<file path="config.mk">
export PLATFORM = ihp-sg13g2
export DESIGN_NAME = cp0_exc_ctrl_flat
export DESIGN_NICKNAME = d
export VERILOG_FILES = /design/src/rtl/cp0_exc_ctrl_if.sv /design/src/rtl/cp0_exc_ctrl.sv /design/src/flat_wrapper.sv
export SDC_FILE = /design/constraint.sdc
export NUM_CORES = 1
export LEC_CHECK = 0
export BUFFER_PORTS_ARGS = -buffer_cell sg13g2_buf_2
export CAP_MARGIN = 30
export CORE_MARGIN = 20
export CORE_UTILIZATION = 57
export CTS_BUF_LIST = sg13g2_buf_16
export CTS_CLUSTER_SIZE = 4
export DETAILED_ROUTE_END_ITERATION = 8
export GPL_TIMING_DRIVEN = 1
export HOLD_SLACK_MARGIN = 0.02
export PLACE_DENSITY = 0.87
export SYNTH_ARGS = -nofsm -noshare
export SYNTH_HDL_FRONTEND = slang
export SYNTH_SLANG_ARGS = --single-unit
export TNS_END_PERCENT = 20
</file>
<file path="constraint.sdc">
create_clock -name clock -period 2.6 [get_ports clock]
set_input_delay 0.26 -clock clock [delete_from_list [all_inputs] [get_ports clock]]
set_output_delay 0.26 -clock clock [all_outputs]
set_load 0.01 [all_outputs]
</file>
<file path="src/rtl/cp0_exc_ctrl_if.sv">
// WB-stage request, CP0 commit and fetch-redirect signals of the exception sequencer.
// The master modport is the controller side; slave is the surrounding pipeline.
interface cp0_exc_ctrl_if;
  localparam int unsigned EX_W  = 6;
  localparam int unsigned PC_W  = 32;
  localparam int unsigned CNT_W = 16;

  logic              wb_valid;
  logic [EX_W-1:0]   wb_ex_req;
  logic [PC_W-1:0]   wb_pc;
  logic              wb_is_bd;
  logic              wb_eret;
  logic [PC_W-1:0]   cp0_epc;
  logic [EX_W-1:0]   cp0_ex;
  logic [PC_W-1:0]   cp0_epc_in;
  logic              cp0_is_bd;
  logic              cp0_valid;
  logic              cp0_eret;
  logic              flush;
  logic              wb_stall;
  logic              redirect_valid;
  logic [PC_W-1:0]   redirect_pc;
  logic              redirect_ready;
  logic [CNT_W-1:0]  exc_count;

  modport master (
    input  wb_valid, wb_ex_req, wb_pc, wb_is_bd, wb_eret, cp0_epc, redirect_ready,
    output cp0_ex, cp0_epc_in, cp0_is_bd, cp0_valid, cp0_eret, flush, wb_stall,
           redirect_valid, redirect_pc, exc_count
  );

  modport slave (
    output wb_valid, wb_ex_req, wb_pc, wb_is_bd, wb_eret, cp0_epc, redirect_ready,
    input  cp0_ex, cp0_epc_in, cp0_is_bd, cp0_valid, cp0_eret, flush, wb_stall,
           redirect_valid, redirect_pc, exc_count
  );
endinterface

</file>
<file path="src/rtl/cp0_exc_ctrl.sv">
// Exception/ERET sequencer: selects one exception, commits it to CP0, flushes the
// pipeline for a fixed time and hands the redirect PC to fetch with valid/ready.
module cp0_exc_ctrl #(
  parameter logic [31:0] EXC_VECTOR   = 32'hBFC00380,
  parameter int unsigned FLUSH_CYCLES = 2
) (
  input logic            clock,
  input logic            resetn,
  cp0_exc_ctrl_if.master bus
);
  localparam int unsigned EX_W  = 6;
  localparam int unsigned PC_W  = 32;
  localparam int unsigned CNT_W = 16;
  localparam int unsigned FC_W  = 4;

  typedef enum logic [1:0] {IDLE, COMMIT, FLUSH, REDIRECT} state_t;

  state_t            state, state_d;
  logic [EX_W-1:0]   ex_q, ex_d;
  logic [PC_W-1:0]   epc_in_q, epc_in_d;
  logic              is_bd_q, is_bd_d;
  logic              valid_q, valid_d;
  logic              eret_q, eret_d;
  logic              flush_q, flush_d;
  logic              stall_q, stall_d;
  logic              rv_q, rv_d;
  logic [PC_W-1:0]   rpc_q, rpc_d;
  logic [PC_W-1:0]   target_q, target_d;
  logic [FC_W-1:0]   fcnt_q, fcnt_d;
  logic [CNT_W-1:0]  exc_count_q, exc_count_d;

  // Fixed priority: AdEL > RI > Sys > Bp > Ov > AdES
  function automatic logic [EX_W-1:0] pick(input logic [EX_W-1:0] req);
    if (req[0])      return EX_W'(6'b000001);
    else if (req[4]) return EX_W'(6'b010000);
    else if (req[2]) return EX_W'(6'b000100);
    else if (req[3]) return EX_W'(6'b001000);
    else if (req[5]) return EX_W'(6'b100000);
    else if (req[1]) return EX_W'(6'b000010);
    else             return '0;
  endfunction

  always_ff @(posedge clock or negedge resetn) begin
    if (!resetn) state <= IDLE;
    else         state <= state_d;
  end

  always_comb begin
    state_d     = state;
    ex_d        = '0;
    eret_d      = 1'b0;
    valid_d     = 1'b0;
    flush_d     = 1'b0;
    rv_d        = 1'b0;
    rpc_d       = '0;
    epc_in_d    = epc_in_q;
    is_bd_d     = is_bd_q;
    target_d    = target_q;
    fcnt_d      = fcnt_q;
    exc_count_d = exc_count_q;
    unique case (state)
      IDLE: begin
        if (bus.wb_valid && (|bus.wb_ex_req)) begin
          ex_d     = pick(bus.wb_ex_req);
          valid_d  = 1'b1;
          flush_d  = 1'b1;
          epc_in_d = bus.wb_is_bd ? (bus.wb_pc - 32'd4) : bus.wb_pc;
          is_bd_d  = bus.wb_is_bd;
          target_d = EXC_VECTOR;
          state_d  = COMMIT;
        end else if (bus.wb_valid && bus.wb_eret) begin
          eret_d   = 1'b1;
          valid_d  = 1'b1;
          flush_d  = 1'b1;
          target_d = bus.cp0_epc;
          state_d  = COMMIT;
        end
      end
      COMMIT: begin
        flush_d = 1'b1;
        fcnt_d  = FC_W'(FLUSH_CYCLES - 1);
        // ex_q is non-zero only when the commit is an exception rather than ERET
        if ((ex_q != '0) && (exc_count_q != 16'hFFFF))
          exc_count_d = exc_count_q + 16'd1;
        state_d = FLUSH;
      end
      FLUSH: begin
        if (fcnt_q == '0) begin
          rv_d    = 1'b1;
          rpc_d   = target_q;
          state_d = REDIRECT;
        end else begin
          flush_d = 1'b1;
          fcnt_d  = fcnt_q - FC_W'(1);
        end
      end
      REDIRECT: begin
        if (bus.redirect_ready) begin
          state_d = IDLE;
        end else begin
          rv_d  = 1'b1;
          rpc_d = target_q;
        end
      end
      default: state_d = IDLE;
    endcase
    stall_d = (state_d != IDLE);
  end

  always_ff @(posedge clock or negedge resetn) begin
    if (!resetn) begin
      ex_q        <= '0;
      epc_in_q    <= '0;
      is_bd_q     <= 1'b0;
      valid_q     <= 1'b0;
      eret_q      <= 1'b0;
      flush_q     <= 1'b0;
      stall_q     <= 1'b0;
      rv_q        <= 1'b0;
      rpc_q       <= '0;
      target_q    <= '0;
      fcnt_q      <= '0;
      exc_count_q <= '0;
    end else begin
      ex_q        <= ex_d;
      epc_in_q    <= epc_in_d;
      is_bd_q     <= is_bd_d;
      valid_q     <= valid_d;
      eret_q      <= eret_d;
      flush_q     <= flush_d;
      stall_q     <= stall_d;
      rv_q        <= rv_d;
      rpc_q       <= rpc_d;
      target_q    <= target_d;
      fcnt_q      <= fcnt_d;
      exc_count_q <= exc_count_d;
    end
  end

  assign bus.cp0_ex         = ex_q;
  assign bus.cp0_epc_in     = epc_in_q;
  assign bus.cp0_is_bd      = is_bd_q;
  assign bus.cp0_valid      = valid_q;
  assign bus.cp0_eret       = eret_q;
  assign bus.flush          = flush_q;
  assign bus.wb_stall       = stall_q;
  assign bus.redirect_valid = rv_q;
  assign bus.redirect_pc    = rpc_q;
  assign bus.exc_count      = exc_count_q;
endmodule

</file>
<file path="src/flat_wrapper.sv">
// flat-port wrapper written by rule: the top's interface ports become plain ports
module cp0_exc_ctrl_flat 
#(
  parameter logic [31:0] EXC_VECTOR   = 32'hBFC00380,
  parameter int unsigned FLUSH_CYCLES = 2
)
  (clock, resetn, bus_wb_valid, bus_wb_ex_req, bus_wb_pc, bus_wb_is_bd, bus_wb_eret, bus_cp0_epc, bus_redirect_ready, bus_cp0_ex, bus_cp0_epc_in, bus_cp0_is_bd, bus_cp0_valid, bus_cp0_eret, bus_flush, bus_wb_stall, bus_redirect_valid, bus_redirect_pc, bus_exc_count);
  cp0_exc_ctrl_if bus_i ();
  input logic clock;
  input logic resetn;
  input wire logic [$bits(bus_i.wb_valid)-1:0] bus_wb_valid;
  input wire logic [$bits(bus_i.wb_ex_req)-1:0] bus_wb_ex_req;
  input wire logic [$bits(bus_i.wb_pc)-1:0] bus_wb_pc;
  input wire logic [$bits(bus_i.wb_is_bd)-1:0] bus_wb_is_bd;
  input wire logic [$bits(bus_i.wb_eret)-1:0] bus_wb_eret;
  input wire logic [$bits(bus_i.cp0_epc)-1:0] bus_cp0_epc;
  input wire logic [$bits(bus_i.redirect_ready)-1:0] bus_redirect_ready;
  output wire logic [$bits(bus_i.cp0_ex)-1:0] bus_cp0_ex;
  output wire logic [$bits(bus_i.cp0_epc_in)-1:0] bus_cp0_epc_in;
  output wire logic [$bits(bus_i.cp0_is_bd)-1:0] bus_cp0_is_bd;
  output wire logic [$bits(bus_i.cp0_valid)-1:0] bus_cp0_valid;
  output wire logic [$bits(bus_i.cp0_eret)-1:0] bus_cp0_eret;
  output wire logic [$bits(bus_i.flush)-1:0] bus_flush;
  output wire logic [$bits(bus_i.wb_stall)-1:0] bus_wb_stall;
  output wire logic [$bits(bus_i.redirect_valid)-1:0] bus_redirect_valid;
  output wire logic [$bits(bus_i.redirect_pc)-1:0] bus_redirect_pc;
  output wire logic [$bits(bus_i.exc_count)-1:0] bus_exc_count;
  assign bus_i.wb_valid = bus_wb_valid;
  assign bus_i.wb_ex_req = bus_wb_ex_req;
  assign bus_i.wb_pc = bus_wb_pc;
  assign bus_i.wb_is_bd = bus_wb_is_bd;
  assign bus_i.wb_eret = bus_wb_eret;
  assign bus_i.cp0_epc = bus_cp0_epc;
  assign bus_i.redirect_ready = bus_redirect_ready;
  assign bus_cp0_ex = bus_i.cp0_ex;
  assign bus_cp0_epc_in = bus_i.cp0_epc_in;
  assign bus_cp0_is_bd = bus_i.cp0_is_bd;
  assign bus_cp0_valid = bus_i.cp0_valid;
  assign bus_cp0_eret = bus_i.cp0_eret;
  assign bus_flush = bus_i.flush;
  assign bus_wb_stall = bus_i.wb_stall;
  assign bus_redirect_valid = bus_i.redirect_valid;
  assign bus_redirect_pc = bus_i.redirect_pc;
  assign bus_exc_count = bus_i.exc_count;
  cp0_exc_ctrl #(.EXC_VECTOR(EXC_VECTOR), .FLUSH_CYCLES(FLUSH_CYCLES)) u_core (.clock(clock), .resetn(resetn), .bus(bus_i));
endmodule
</file>
<file path="ihp-sg13g2_excerpts/config.mk">
# From ihp-sg13g2/config.mk (excerpt)
# The design's config.mk overrides what is set with ?=.
export DONT_USE_CELLS += \
sg13g2_lgcp_1 \
sg13g2_sighold \
sg13g2_slgcp_1 \
sg13g2_dfrbp_2
export CORE_MARGIN ?= 17.5
export PLACE_DENSITY ?= 0.65
export MIN_ROUTING_LAYER    ?= Metal2
export MAX_ROUTING_LAYER    ?= Metal5
</file>
<file path="ihp-sg13g2_excerpts/tech.lef">
# From ihp-sg13g2/lef/sg13g2_tech.lef (excerpt)
LAYER Metal2
  TYPE ROUTING ;
  DIRECTION VERTICAL ;
  PITCH 0.48 ;
  WIDTH 0.20 ;
END Metal2
LAYER Metal3
  TYPE ROUTING ;
  DIRECTION HORIZONTAL ;
  PITCH 0.42 ;
  WIDTH 0.20 ;
END Metal3
LAYER Metal4
  TYPE ROUTING ;
  DIRECTION VERTICAL ;
  PITCH 0.48 ;
  WIDTH 0.20 ;
END Metal4
LAYER Metal5
  TYPE ROUTING ;
  DIRECTION HORIZONTAL ;
  PITCH 0.42 ;
  WIDTH 0.20 ;
END Metal5
# From ihp-sg13g2/lef/sg13g2_stdcell.lef (excerpt)
SITE CoreSite
  CLASS CORE ;
  SIZE 0.48 BY 3.78 ;
END CoreSite
</file>
<file path="ihp-sg13g2_excerpts/setRC.tcl">
# From ihp-sg13g2/setRC.tcl (excerpt)
# Resistance in kohm and capacitance in pF, per um of wire. Final timing uses extracted values instead.
set_layer_rc -layer Metal2 -resistance 2.53519E-03 -capacitance 1.69121E-04
set_layer_rc -layer Metal3 -resistance 1.54329E-03 -capacitance 1.82832E-04
set_layer_rc -layer Metal4 -resistance 6.31424E-04 -capacitance 1.66454E-04
set_layer_rc -layer Metal5 -resistance 6.84051E-04 -capacitance 8.57431E-05
set_wire_rc -signal -resistance 2.07259E-03 -capacitance 1.73072E-04
set_wire_rc -clock -resistance 2.48603E-03 -capacitance 1.44812E-04
</file>
<file path="ihp-sg13g2_excerpts/cells.lib">
/* An excerpt, not the whole library; the values are those that the flow read. Cells: for some kinds
   of gate, the type with the most total area after synthesis of run 1. Some cells of the worst
   setup path after layout of run 1 are included. Delay tables are given for some arcs of that path,
   cut to the rows and columns near its slews and loads. Of an arc's conditions, only those that set
   its delay on the path are kept. Other cells, attributes and tables are omitted. */
/* ihp-sg13g2/lib/sg13g2_stdcell_typ_1p20V_25C.lib */
library (sg13g2_stdcell_typ_1p20V_25C) {
  delay_model : table_lookup;
  capacitive_load_unit (1,pf);
  leakage_power_unit : "1pW";
  time_unit : "1ns";
  voltage_unit : "1V";
  nom_temperature : 25;
  nom_voltage : 1.2;
  operating_conditions (sg13g2_stdcell_typ_1p20V_25C) {
    process : 1;
    temperature : 25;
    voltage : 1.2;
  }
  lu_table_template (TIMING_DELAY_7x7ds1) {
    variable_1 : input_net_transition;
    variable_2 : total_output_net_capacitance;
  }
  cell (sg13g2_a21oi_1) {
    area : 9.072;
    cell_leakage_power : 114.477;
    pin (Y) {
      direction : "output";
      function : "!((A1*A2)+B1)";
      timing () {
        related_pin : "B1";
        timing_sense : negative_unate;
        timing_type : combinational;
        when : "(A1 * !A2)";
        cell_rise (TIMING_DELAY_7x7ds1) {
          index_1 ("0.0966, 0.174");
          index_2 ("0.0234, 0.039, 0.0648");
          values ( \
            "0.213119, 0.303945, 0.453705", \
            "0.246723, 0.338496, 0.488213" \
          );
        }
      }
    }
    pin (A1) {
      direction : "input";
      capacitance : 0.00301392;
    }
    pin (A2) {
      direction : "input";
      capacitance : 0.00304949;
    }
    pin (B1) {
      direction : "input";
      capacitance : 0.00287829;
    }
  }
  cell (sg13g2_buf_1) {
    area : 7.2576;
    pin (X) {
      direction : "output";
      function : "A";
      timing () {
        related_pin : "A";
        timing_sense : positive_unate;
        timing_type : combinational;
        cell_rise (TIMING_DELAY_7x7ds1) {
          index_1 ("0.0966, 0.174, 0.3294");
          index_2 ("0.0234, 0.039, 0.0648, 0.108");
          values ( \
            "0.149228, 0.192875, 0.26469, 0.385024", \
            "0.170779, 0.214343, 0.286279, 0.406452", \
            "0.202704, 0.246186, 0.317797, 0.437829" \
          );
        }
      }
    }
    pin (A) {
      direction : "input";
      capacitance : 0.00226339;
    }
  }
  cell (sg13g2_dfrbpq_1) {
    area : 48.9888;
    cell_leakage_power : 510.516;
    pin (Q) {
      direction : "output";
      function : "IQ";
      timing () {
        related_pin : "CLK";
        timing_sense : non_unate;
        timing_type : rising_edge;
        cell_fall (TIMING_DELAY_7x7ds1) {
          index_1 ("0.0186, 0.0966");
          index_2 ("0.0234, 0.039");
          values ( \
            "0.209118, 0.243731", \
            "0.246853, 0.281603" \
          );
        }
      }
    }
    pin (CLK) {
      direction : "input";
      capacitance : 0.00276968;
    }
    pin (D) {
      direction : "input";
      capacitance : 0.00141962;
    }
    pin (RESET_B) {
      direction : "input";
      capacitance : 0.00508666;
    }
    ff (IQ,IQN) {
      clear : "RESET_B'";
      clocked_on : "CLK";
      next_state : "D";
    }
  }
  cell (sg13g2_nand2_1) {
    area : 7.2576;
    pin (Y) {
      direction : "output";
      function : "!(A*B)";
      timing () {
        related_pin : "B";
        timing_sense : negative_unate;
        timing_type : combinational;
        cell_fall (TIMING_DELAY_7x7ds1) {
          index_1 ("0.0966, 0.174, 0.3294");
          index_2 ("0.001, 0.0234, 0.039");
          values ( \
            "0.0596944, 0.16506, 0.229528", \
            "0.0739712, 0.196359, 0.264002", \
            "0.0923331, 0.247586, 0.323694" \
          );
        }
      }
    }
    pin (A) {
      direction : "input";
      capacitance : 0.00288593;
    }
    pin (B) {
      direction : "input";
      capacitance : 0.00297812;
    }
  }
  cell (sg13g2_nor2_1) {
    area : 7.2576;
    cell_leakage_power : 82.9235;
    pin (Y) {
      direction : "output";
      function : "!(A+B)";
    }
    pin (A) {
      direction : "input";
      capacitance : 0.00304068;
    }
    pin (B) {
      direction : "input";
      capacitance : 0.00291906;
    }
  }
  cell (sg13g2_o21ai_1) {
    area : 9.072;
    cell_leakage_power : 126.64;
    pin (Y) {
      direction : "output";
      function : "!((A1+A2)*B1)";
      timing () {
        related_pin : "B1";
        timing_sense : negative_unate;
        timing_type : combinational;
        when : "(!A1 * A2)";
        cell_rise (TIMING_DELAY_7x7ds1) {
          index_1 ("0.0966, 0.174");
          index_2 ("0.001, 0.0234, 0.039");
          values ( \
            "0.049992, 0.147256, 0.200681", \
            "0.0625123, 0.18345, 0.241251" \
          );
        }
      }
    }
    pin (A1) {
      direction : "input";
      capacitance : 0.00337155;
    }
    pin (A2) {
      direction : "input";
      capacitance : 0.0033406;
    }
    pin (B1) {
      direction : "input";
      capacitance : 0.00320963;
    }
  }
  cell (sg13g2_xnor2_1) {
    area : 14.5152;
    cell_leakage_power : 194.767;
    pin (Y) {
      direction : "output";
      function : "!(A^B)";
    }
    pin (A) {
      direction : "input";
      capacitance : 0.00562179;
    }
    pin (B) {
      direction : "input";
      capacitance : 0.00508831;
    }
  }
}
</file>
**The excerpt's cells in the synthesized netlist of run 1**

Cells by type:

| library cell | number | area (um^2) |
|---|---|---|
| dfrbpq_1 | 130 | 6,368.5 |
| nor2_1 | 70 | 508.0 |
| xnor2_1 | 35 | 508.0 |
| o21ai_1 | 49 | 444.5 |
| a21oi_1 | 34 | 308.4 |
| nand2_1 | 10 | 72.6 |
| buf_1 | 1 | 7.3 |
| other types (28) | 211 | 2,324.2 |
| total | 540 | 10,541.6 |

**Worst setup path after layout of run 1, arc by arc**

With extracted wires. A load is pins plus wire; the timer also models wire resistance, so a delay can differ from the table's value at that load.

- Path kind: register to register
- Launch clock arrival: 0.2734 ns

Arcs:

| library cell | timing arc | edges | wire delay to the input (ns) | slew at the input (ns) | fanout | load (pF) | arc delay (ns) | arrival at the output (ns) |
|---|---|---|---|---|---|---|---|---|
| dfrbpq_1 | CLK to Q | rise to fall | 0.0000 | 0.0191 | 8 | 0.0353 | 0.2356 | 0.5090 |
| nor2_1 | B to Y | fall to rise | 0.0002 | 0.1135 | 3 | 0.0132 | 0.1424 | 0.6516 |
| nand2_1 | B to Y | rise to fall | 0.0002 | 0.1345 | 4 | 0.0204 | 0.1648 | 0.8166 |
| a21oi_1 | B1 to Y | fall to rise | 0.0002 | 0.1368 | 7 | 0.0344 | 0.2948 | 1.1116 |
| buf_1 | A to X | rise to rise | 0.0007 | 0.3059 | 8 | 0.0339 | 0.2270 | 1.3393 |
| buf_1 | A to X | rise to rise | 0.0004 | 0.1450 | 6 | 0.0331 | 0.1894 | 1.5292 |
| buf_1 | A to X | rise to rise | 0.0004 | 0.1410 | 8 | 0.0406 | 0.2094 | 1.7390 |
| nand3_1 | B to Y | rise to fall | 0.0004 | 0.1709 | 1 | 0.0090 | 0.1520 | 1.8914 |
| o21ai_1 | B1 to Y | fall to rise | 0.0001 | 0.1095 | 1 | 0.0074 | 0.0807 | 1.9723 |

- Arrival: 1.9724 ns
- Data required time: 2.7309 ns
- Slack: 0.7585 ns

==> summary.txt, run 1 <==
Outcome = complete, but fails checks
Failing checks = fanout limit
Combinational share of power = 14.6%
Final setup margin = 0.759 ns
Post-synthesis compound-gate area fraction = 7.74%
Die area = 31,000 sq um
Initial core utilization = 58.9%
Cell Area, Synth = 10,500 sq um
Critical path class = reg2reg
Later-pin clock latency in the skew report = 0.28 ns
Switching part of the total = 21.3%
Layout area overhead = 34.7%
Ant. Diodes = 0
I/O pin total = 168
Final setup TNS = 0 ns
Maximum clock path buffer count = 3
Critical path buffers and inverters = 3
H-tree levels = 5
DRC viols = 0
Worst setup EP type = register
Root buffer cell = buf_16
Largest net degree at the start of global routing = 17
Mean number of vias per cell = 6.16
Clock share of power = 41.5%
CP arrival = 1.97 ns
Power Dens Cells = 618 nW/um^2
XOR/XNOR Fraction of Synth Area = 5.37%
Synth cell types = 35
Simple-Gate Fraction of Synth Area = 18.7%
GRT busiest layer = Metal2
Max-fanout violation count = 1
Share of layout cells above drive strength 1 = 29.7%
Post-synthesis mux area share = 0.688%
Via count = 4,831
Worst Setup Slack post-DPL = 0.899 ns
Final ANT Viol Nets = 0
Synthesis warning total = 1
Syn_area_per_cell = 19.5 sq um
Minimum clock period = 1.84 ns
Final worst path period share = 70.8%
Final Skew = 0.0103 ns
Worst-path maximum fanout = 8
CTS buffer count = 49
Grt Metal2 use = 30.0%
Clock transition at path regs = 0.02 ns
Final estimated routing congestion in global placement = 0.574
Antenna violations before repair = 0
Kind of cell adding the most delay to the critical path = buffers and inverters
Die Width = 176 microns
GRT Resource Usage Total = 10.7%
Worst EP required = 2.73 ns
Final Max Tran Viols = 0
Final Hold Fails = 0
Setup bufs post-CTS = 0
HPWL after detailed placement = 17,400 microns
CTS tree = done
Leakage power figure = 371 nW
Metal4 usage = 0.719%
Seq cells post-synth = 130
Worst path most repeated cell = buf_1
Total global routing overflow = 0
Sequential share of power = 43.8%
CP cell instances = nor2_1 > nand2_1 > a21oi_1 > buf_1 > buf_1 > buf_1 > nand3_1 > o21ai_1
Global-route wire length before repair = 36,800 microns
Worst slew pin tran = 0.362 ns
Fmax = 543 MHz
RSZ-0062 raised after global routing = no
Final setup viols = 0
Largest family of logic cells by synthesized area = simple AND/OR/NAND/NOR gates
Vias in the first global route = 4,917
# resized after CTS = 0
Rel. slew slack = 85.6%
Critical path's largest stage delay = 0.29 ns
CTS Hold Bufs = 0
Routing usage on Metal3 = 14.0%
Final nets = 860
Drt pass-1 iters = 5
Seq/Total Area, Yosys = 60.4%
WL/cell = 31.3 microns
Routed WL = 24,500 microns
Initial DRC Count = 379
Core area = 17,900 sq um
VDD IR-drop max = 5.61 mV
Int Power = 6.91 mW
Tap Cells = 0
Max-capacitance violation count = 0
Slowest CP cell = a21oi_1
CP Launch Type = register
Die Span Y = 176 microns
Clock sink total = 130
Post-Synthesis Cells = 540
Post-Syn Nets = 616
Hold crit path type = in2reg
Sw Pwr = 1.87 mW
Port bufs = 167
Cell row count = 35
## per-layer routing
layer / wire length [microns] / vias up
Metal1: - / 2414
Metal4: 1010 / 0
Metal2: 14300 / 2263
Metal5: 0 / -
Metal3: 9200 / 154
## power groups by stage
stage / sequential (mW) / clock, mW / combinational [mW]
2_1_floorplan: 3.89 / 0 / 0.626
3_3_place_gp: 3.84 / 0 / 1.19
3_5_place_dp: 3.85 / 0 / 1.25
4_1_cts: 3.85 / 3.65 / 1.29
5_1_grt: 3.89 / 3.75 / 1.41
6_report: 3.85 / 3.64 / 1.28
## registers in the layout, summed over array words and instances, names as in the netlist
register,flops
u_core.bus.cp0_valid,1
u_core.bus.redirect_pc,32
u_core.bus.redirect_valid,1
u_core.bus.cp0_ex,6
u_core.bus.exc_count,16
u_core.fcnt_q,4
u_core.bus.cp0_epc_in,32
u_core.bus.cp0_eret,1
u_core.target_q,32
u_core.bus.flush,1
u_core.bus.wb_stall,1
u_core.bus.cp0_is_bd,1
u_core.state,2
## cell usage in the layout, fill, tap and decap left out, types with 3 or more instances in the layout
| cell | instances |
|---|---|
| buf_2 | 167 |
| dfrbpq_1 | 130 |
| nor2_1 | 70 |
| buf_1 | 57 |
| o21ai_1 | 49 |
| buf_16 | 49 |
| inv_1 | 46 |
| xnor2_1 | 35 |
| a21oi_1 | 34 |
| nand3_1 | 29 |
| nor3_1 | 15 |
| nor4_1 | 13 |
| nand2b_1 | 11 |
| nand2_1 | 10 |
| nor2b_1 | 10 |
| nor4_2 | 10 |
| or4_1 | 6 |
| nand4_1 | 6 |
| and2_1 | 4 |
| or2_1 | 4 |
| xor2_1 | 4 |
| mux2_1 | 4 |
| nor3_2 | 3 |
| and4_1 | 3 |
| nand3b_1 | 3 |
## cell type report
cell class,instances,area [sq um]
clock buffers,49,2220
multi-input cells,335,3430
repair buffers,224,1930
inverters,44,240
clock inverters,2,10.9
flip-flops and latches,130,6370
fillers,646,3710
## path summary, 6_finish.rpt
| path | endpoint | slack [ns] | start | cells past startpoint |
|---|---|---|---|---|
| max in group asynchronous | u_core.target_q[2] | 1.53 | resetn | 4 |
| setup / recovery | u_core.target_q[19] | 0.76 | u_core.state[1] | 8 |
| setup reg to reg | u_core.target_q[19] | 0.76 | u_core.state[1] | 8 |
| min in group asynchronous | u_core.bus.redirect_pc[16] | 0.21 | resetn | 1 |
| hold / removal | u_core.bus.cp0_eret | 0.15 | bus_wb_eret | 2 |
| hold reg to reg | u_core.bus.redirect_pc[11] | 0.27 | u_core.target_q[11] | 2 |
## cells by family (layout without fill, tap and decap cells)
logic type / Yosys count / in the layout
flops: 130 / 130
buf+inv: 75 / 319
compound gates: 88 / 88
simple gates: 204 / 204
mux: 4 / 4
xor+xnor: 39 / 39
## Yosys cell counts
library cell / number / area [sq um]
nand4_1: 6 / 65.3
nor2_1: 70 / 508
buf_1: 1 / 7.26
nor2b_1: 10 / 90.7
dfrbpq_1: 130 / 6370
and3_1: 2 / 25.4
nand2b_1: 11 / 99.8
nor4_2: 10 / 218
buf_8: 8 / 189
nand3_1: 29 / 263
and2_1: 4 / 36.3
o21ai_1: 49 / 445
nor4_1: 13 / 142
nor3_1: 15 / 136
or2_1: 4 / 36.3
nand3b_1: 3 / 38.1
buf_16: 1 / 45.4
or4_1: 6 / 87.1
mux2_1: 4 / 72.6
nand2b_2: 2 / 29.0
and4_1: 3 / 43.5
buf_2: 8 / 72.6
xor2_1: 4 / 58.1
nor2_2: 1 / 10.9
nor3_2: 3 / 49.0
xnor2_1: 35 / 508
buf_4: 13 / 189
a221oi_1: 1 / 14.5
inv_1: 44 / 240
a22oi_1: 2 / 21.7
a21oi_1: 34 / 308
or3_1: 2 / 25.4
a21o_1: 1 / 12.7
a21oi_2: 1 / 14.5
nand2_1: 10 / 72.6
## metrics by stage
stage                     cells  hold slack, ns  power, mW  util, %  cell area, sq um
after CTS                   784           0.127       8.79     79.3             14200
after global placement      733           0.265       5.03     66.8             12000
after detailed placement    733           0.270       5.10     66.8             12000
after floorplan             540           0.256       4.52        -             10500
final                       784           0.146       8.77     79.3             14200
after global routing        784           0.132       9.06     79.3             14200
(Power assumes the default switching activity.)
==> run 2: changes to the inputs <==
--- a/config.mk
+++ b/config.mk
@@ -8,13 +8,13 @@
 export BUFFER_PORTS_ARGS = -buffer_cell sg13g2_buf_2
 export CAP_MARGIN = 30
 export CORE_MARGIN = 20
-export CORE_UTILIZATION = 57
+export CORE_UTILIZATION = 48
 export CTS_BUF_LIST = sg13g2_buf_16
 export CTS_CLUSTER_SIZE = 4
 export DETAILED_ROUTE_END_ITERATION = 8
 export GPL_TIMING_DRIVEN = 1
 export HOLD_SLACK_MARGIN = 0.02
-export PLACE_DENSITY = 0.87
+export PLACE_DENSITY = 0.78
 export SYNTH_ARGS = -nofsm -noshare
 export SYNTH_HDL_FRONTEND = slang
 export SYNTH_SLANG_ARGS = --single-unit
==> constraint.sdc (replaced) <==
create_clock -name clock -period 1.6 [get_ports clock]
set_input_delay 0.16 -clock clock [delete_from_list [all_inputs] [get_ports clock]]
set_output_delay 0.16 -clock clock [all_outputs]
set_load 0.01 [all_outputs]
==> run 2 against run 1 <==
Compared with the run above: the run still ends with fanout limit unresolved; worst hold slack worse by 0.10 ns; worst setup slack worse by 0.59 ns; die area up 14%; final cell count up 1.8%; count of clock-buffer cells in the layout unchanged; sequential cell count unchanged; clock skew up 0.0013 ns; largest power group unchanged.
==> summary.txt, run 2 (synthesis results as in run 1) <==
Outcome = complete, but fails checks
Failing checks = fanout limit
Crit. Startpoint = u_core.state[0]
Tap Cells = 0 (unchanged)
Share of layout cells above drive strength 1 = 30.6% (+0.86 points)
Final estimated routing congestion in global placement = 0.578 (+0.71%)
Later-pin clock latency in the skew report = 0.29 ns (about the same)
CP Launch Type = register
Multi-input logic area = 3430 sq um (unchanged)
Slack of the worst reg-to-reg path = 0.17 ns (-0.59 ns)
GRT Resource Usage Total = 8.87% (-1.8 points)
Final nets = 874 (+1.6%)
CTS Hold Bufs = 0 (unchanged)
Total global routing overflow = 0 (unchanged)
Mean number of vias per cell = 5.91 (-4.0%)
Final setup margin = 0.170 ns (-0.589 ns)
Max-capacitance violation count = 0 (unchanged)
Final Hold Fails = 0 (unchanged)
# resized after CTS = 0 (unchanged)
Layout Cells excl Fill = 798 (+1.8%)
Clock sink total = 130 (unchanged)
WL/cell = 29.0 microns (-7.2%)
FF+latch area = 6370 sq um (unchanged)
Hold crit path type = in2reg
CTS tree = done
Antenna violations before repair = 0 (unchanged)
CTS buffer count = 49 (unchanged)
Routed WL = 23,200 microns (-5.5%)
I/O pin total = 168 (unchanged)
DP Cell Count = 747 (+1.9%)
VDD IR-drop max = 14.8 mV (+160%)
Fmax = 699 MHz (+29%)
Most frequent cells in the layout = buf_2 (175), dfrbpq_1 (130), nor2_1 (70)
Worst r2r path cells = 8 (unchanged)
Global-route wire length before repair = 35,500 microns (-3.7%)
Die Span Y = 188 microns (+6.9%)
Final Skew = 0.0116 ns (+0.00132 ns)
Via count = 4,720 (-2.3%)
Final Max Tran Viols = 0 (unchanged)
Drt pass-1 iters = 4 (-1)
Max-fanout violation count = 1 (unchanged)
Leakage power figure = 561 nW (+51%)
Setup bufs post-CTS = 0 (unchanged)
Final worst path period share = 89.4% (+19 points)
Worst EP required = 1.77 ns (-0.96 ns)
Core area = 21,200 sq um (+19%)
DRC viols = 0 (unchanged)
H-tree levels = 5 (unchanged)
Power Dens Cells = 990 nW/um^2 (+60%)
Rel. slew slack = 83.5% (-2.0 points)
Die Width = 188 microns (+6.9%)
Clock transition at path regs = 0.02 ns (about the same)
Worst setup path endpoint = u_core.bus.redirect_pc[29]
Port bufs = 167 (unchanged)
Maximum clock path buffer count = 3 (unchanged)
RR Startpoint = u_core.state[0]
Initial DRC Count = 235 (-38%)
HPWL after detailed placement = 17,200 microns (-1.1%)
Minimum clock period = 1.43 ns (-0.411 ns)
Largest net degree at the start of global routing = 17 (unchanged)
DP Area = 12,100 sq um (+1.2%)
Layout area overhead = 36.1%
Leading cell type in the layout, fill and taps excluded = buf_2
Final Cell Area = 14,300 sq um (+1.0%)
Root buffer cell = buf_16
Reg2reg end = u_core.bus.redirect_pc[29]
Total power = 14.2 mW (+62%)
Worst-path maximum fanout = 8 (unchanged)
Worst slew pin tran = 0.413 ns (+0.0507 ns)
Die area = 35,400 sq um (+14%)
CP arrival = 1.60 ns (-0.37 ns)
Ant. Diodes = 0 (unchanged)
Fillers = 955 (+48%)
Initial core utilization = 49.6% (-9.2 points)
Worst Setup Slack post-DPL = 0.153 ns (-0.747 ns)
Hold slack = 0.0449 ns (-0.101 ns)
Worst setup EP type = register
Final core utilization = 67.6% (-12 points)
Cell row count = 38 (+8.6%)
RSZ-0062 raised after global routing = no
Critical path class = reg2reg
Final setup viols = 0 (unchanged)
Final ANT Viol Nets = 0 (unchanged)
Vias in the first global route = 4,901 (-0.33%)
Final setup TNS = 0 ns (unchanged)
-- run 2: changes by cell type in the layout (fill, tap and decap cells not counted) --
cell and delta:
buf_1 +3, buf_2 +8, buf_4 +2, buf_8 +1
-- run 2: how the worst min path moves through the flow --
stage	from	end	slack, ns	depth (start not counted)
after floorplan	bus_wb_ex_req[0]	u_core.bus.cp0_ex[4]	0.22	1
after global placement	u_core.target_q[21]	u_core.bus.redirect_pc[21]	0.26	2
after detailed placement	u_core.target_q[21]	u_core.bus.redirect_pc[21]	0.27	2
after CTS	bus_cp0_epc[2]	u_core.target_q[2]	0.02	3
after global routing	bus_wb_ex_req[2]	u_core.bus.cp0_ex[3]	0.03	2
final	bus_wb_ex_req[3]	u_core.bus.cp0_ex[5]	0.04	2
-- run 2: worst max-delay path, stage by stage (launching register included) --
cell and delay [ns]:
dfrbpq_1 0.17, buf_1 0.16, nand2b_1 0.14, nand2b_1 0.11, nor2_2 0.07, nor2_1 0.34
buf_1 0.19, buf_8 0.10, nor2_1 0.03
-- run 2: power breakdown --
group | switching [mW] | total (mW) | internal, mW
sequential | 0.307 | 6.23 | 5.92
combinational | 1.19 | 2.12 | 0.931
clock | 1.43 | 5.86 | 4.43
total | 2.93 | 14.2 | 11.3
-- run 2: layout make-up --
cell class,instances,share of cell area (%)
Inverter,44,1.67
Clock buffer,49,15.5
Clock inverter,2,0.0759
Sequential cell,130,44.4
Timing Repair Buffer,238,14.5
Multi-Input combinational cell,335,23.9
-- run 2: layer usage --
layer	GRT usage [%]	wire length [microns]	share of wire, %
Metal5	0	0	0
Metal4	0.101	733	3.2
Metal3	12.3	9140	39
Metal2	24.5	13300	57
==> run 3: changes to the inputs <==
--- a/config.mk
+++ b/config.mk
@@ -8,13 +8,14 @@
 export BUFFER_PORTS_ARGS = -buffer_cell sg13g2_buf_2
 export CAP_MARGIN = 30
 export CORE_MARGIN = 20
-export CORE_UTILIZATION = 48
+export CORE_UTILIZATION = 55
 export CTS_BUF_LIST = sg13g2_buf_16
 export CTS_CLUSTER_SIZE = 4
 export DETAILED_ROUTE_END_ITERATION = 8
 export GPL_TIMING_DRIVEN = 1
 export HOLD_SLACK_MARGIN = 0.02
-export PLACE_DENSITY = 0.78
+export PLACE_DENSITY = 0.84
+export SLEW_MARGIN = 20
 export SYNTH_ARGS = -nofsm -noshare
 export SYNTH_HDL_FRONTEND = slang
 export SYNTH_SLANG_ARGS = --single-unit
==> constraint.sdc (replaced) <==
create_clock -name clock -period 1.8 [get_ports clock]
set_input_delay 0.18 -clock clock [delete_from_list [all_inputs] [get_ports clock]]
set_output_delay 0.18 -clock clock [all_outputs]
set_load 0.01 [all_outputs]
==> run 3 against run 2 <==
Compared with the run above: sequential cell count stayed put; clock skew rose by 0.0026 ns; sequential power down 11%; the flow still finishes with violations (fanout limit); largest cell class unchanged; critical path type unchanged.
==> summary.txt, run 3 (synthesis results as in run 1) <==
Final setup TNS = 0 ns (unchanged)
Total global routing overflow = 0 (unchanged)
Cell row count = 35 (-7.9%)
FF+latch area = 6370 sq um (unchanged)
Metal4 WL = 1050 microns (+44%)
Critical path buffers and inverters = 3 (unchanged)
Ant. Diodes = 0 (unchanged)
Minimum clock period = 1.56 ns (+0.129 ns)
CTS buffer count = 49 (unchanged)
CP cell instances = nor2_1 > nand2_1 > a21oi_1 > buf_8 > buf_2 > buf_1 > nand3_1 > o21ai_1
Setup bufs post-CTS = 0 (unchanged)
Antenna violations before repair = 0 (unchanged)
Later-pin clock latency in the skew report = 0.29 ns (about the same)
VDD IR-drop max = 22.9 mV (+55%)
Final ANT Viol Nets = 0 (unchanged)
Worst r2r path cells = 8 (unchanged)
GRT Resource Usage Total = 10.5% (+1.6 points)
RR Startpoint = u_core.state[1]
Final setup viols = 0 (unchanged)
Leakage power figure = 397 nW (-29%)
Routed WL = 25,000 microns (+8.0%)
Routed Metal3 length = 9650 microns (+5.5%)
Die Width = 178 microns (-5.2%)
Rel. slew slack = 85.7% (+2.2 points)
CTS Hold Bufs = 0 (unchanged)
Layout area overhead = 35.6%
Worst EP required = 1.94 ns (+0.17 ns)
Maximum clock path buffer count = 3 (unchanged)
Final worst path period share = 86.6% (-2.8 points)
Reg2reg end = u_core.target_q[3]
DRT Metal2 WL = 14,300 microns (+7.7%)
Fillers = 645 (-32%)
Vias in the first global route = 4,929 (+0.57%)
Worst setup EP type = register
RSZ-0062 raised after global routing = no
Hold slack = 0.0549 ns (+0.0100 ns)
Hold path start = bus_wb_ex_req[0]
Kind of cell adding the most delay to the critical path = buffers and inverters
Multi-input logic area = 3430 sq um (unchanged)
Port bufs = 167 (unchanged)
CP arrival = 1.70 ns (+0.10 ns)
HPWL after detailed placement = 17,400 microns (+1.0%)
Worst-path maximum fanout = 8 (unchanged)
Slowest CP cell = a21oi_1
Top sig layer = Metal4
Core area = 18,300 sq um (-14%)
Critical path class = reg2reg
CP Launch Type = register
Worst slew pin tran = 0.358 ns (-0.0552 ns)
Power Dens Cells = 891 nW/um^2 (-10%)
Slack of the worst reg-to-reg path = 0.24 ns (+0.07 ns)
Final Max Tran Viols = 0 (unchanged)
Mean number of vias per cell = 6.19 (+4.6%)
Clock sink total = 130 (unchanged)
Crit. Startpoint = u_core.state[1]
Share of layout cells above drive strength 1 = 30.7% (+0.14 points)
I/O pin total = 168 (unchanged)
Initial DRC Count = 384 (+63%)
Die Span Y = 178 microns (-5.2%)
Die area = 31,800 sq um (-10%)
CTS tree = done
Critical path's largest stage delay = 0.32 ns (-0.02 ns)
Final estimated routing congestion in global placement = 0.577 (-0.21%)
Final Skew = 0.0142 ns (+0.00258 ns)
Fmax = 641 MHz (-8.2%)
Clock transition at path regs = 0.02 ns (about the same)
Leading cell type in the layout, fill and taps excluded = buf_2
Tap Cells = 0 (unchanged)
# resized after CTS = 0 (unchanged)
Via count = 4,894 (+3.7%)
Drt pass-1 iters = 5 (+1)
Final core utilization = 78.1% (+11 points)
Global-route wire length before repair = 36,900 microns (+4.1%)
Final nets = 867 (-0.80%)
Failing checks = fanout limit
Crit. path cell count = 8 (unchanged)
Hold crit path type = in2reg
Max-fanout violation count = 1 (unchanged)
Initial core utilization = 57.6% (+8.0 points)
Max-capacitance violation count = 0 (unchanged)
Final Hold Fails = 0 (unchanged)
Root buffer cell = buf_16
H-tree levels = 5 (unchanged)
DRC viols = 0 (unchanged)
Most frequent cells in the layout = buf_2 (175), dfrbpq_1 (130), nor2_1 (70)
Largest net degree at the start of global routing = 17 (unchanged)
WL/cell = 31.6 microns (+8.9%)
Outcome = complete, but fails checks
Worst setup path endpoint = u_core.target_q[3]
## run 3: changes by cell type in the layout (fill, tap and decap cells not counted)
cell	change
buf_1	-6
buf_4	-1
## run 3: area by class of cell
cell class	instances	area share, %
clock buffers	49	15.6
clock inverters	2	0.0762
inverters	44	1.68
multi-input cells	335	24.0
flip-flops and latches	130	44.6
repair buffers	231	14.1
## run 3: routing by layer
layer / vias to the layer above / global-route usage [%]
Metal3: 176 / 13.9
Metal4: 0 / 0.931
Metal1: 2426 / -
Metal5: - / 0
Metal2: 2292 / 29.0
## run 3: power by group
group	switching, mW	internal (mW)
clock	1.34	3.94
combinational	1.08	0.800
sequential	0.301	5.26
total	2.72	10.0
## run 3: per-stage QoR
| step | setup WS [ns] | area, sq um | total power [mW] | cells |
|---|---|---|---|---|
| 2_1_floorplan | 0.680 | 10500 | 6.53 | 540 |
| 3_3_place_gp | 0.380 | 12000 | 7.29 | 739 |
| 3_5_place_dp | 0.241 | 12100 | 7.40 | 740 |
| 4_1_cts | 0.206 | 14300 | 12.8 | 791 |
| 5_1_grt | 0.0645 | 14300 | 13.1 | 791 |
| 6_report | 0.241 | 14300 | 12.7 | 791 |
## run 3: how the worst min path moves through the flow
stage / end / slack, ns / cells past startpoint
after global routing: u_core.bus.cp0_ex[4] / 0.03 / 2
after floorplan: u_core.bus.cp0_ex[4] / 0.24 / 1
after global placement: u_core.bus.redirect_pc[17] / 0.26 / 2
after detailed placement: u_core.bus.redirect_pc[0] / 0.26 / 2
final: u_core.bus.cp0_ex[4] / 0.05 / 2
after CTS: u_core.bus.cp0_ex[4] / 0.03 / 2
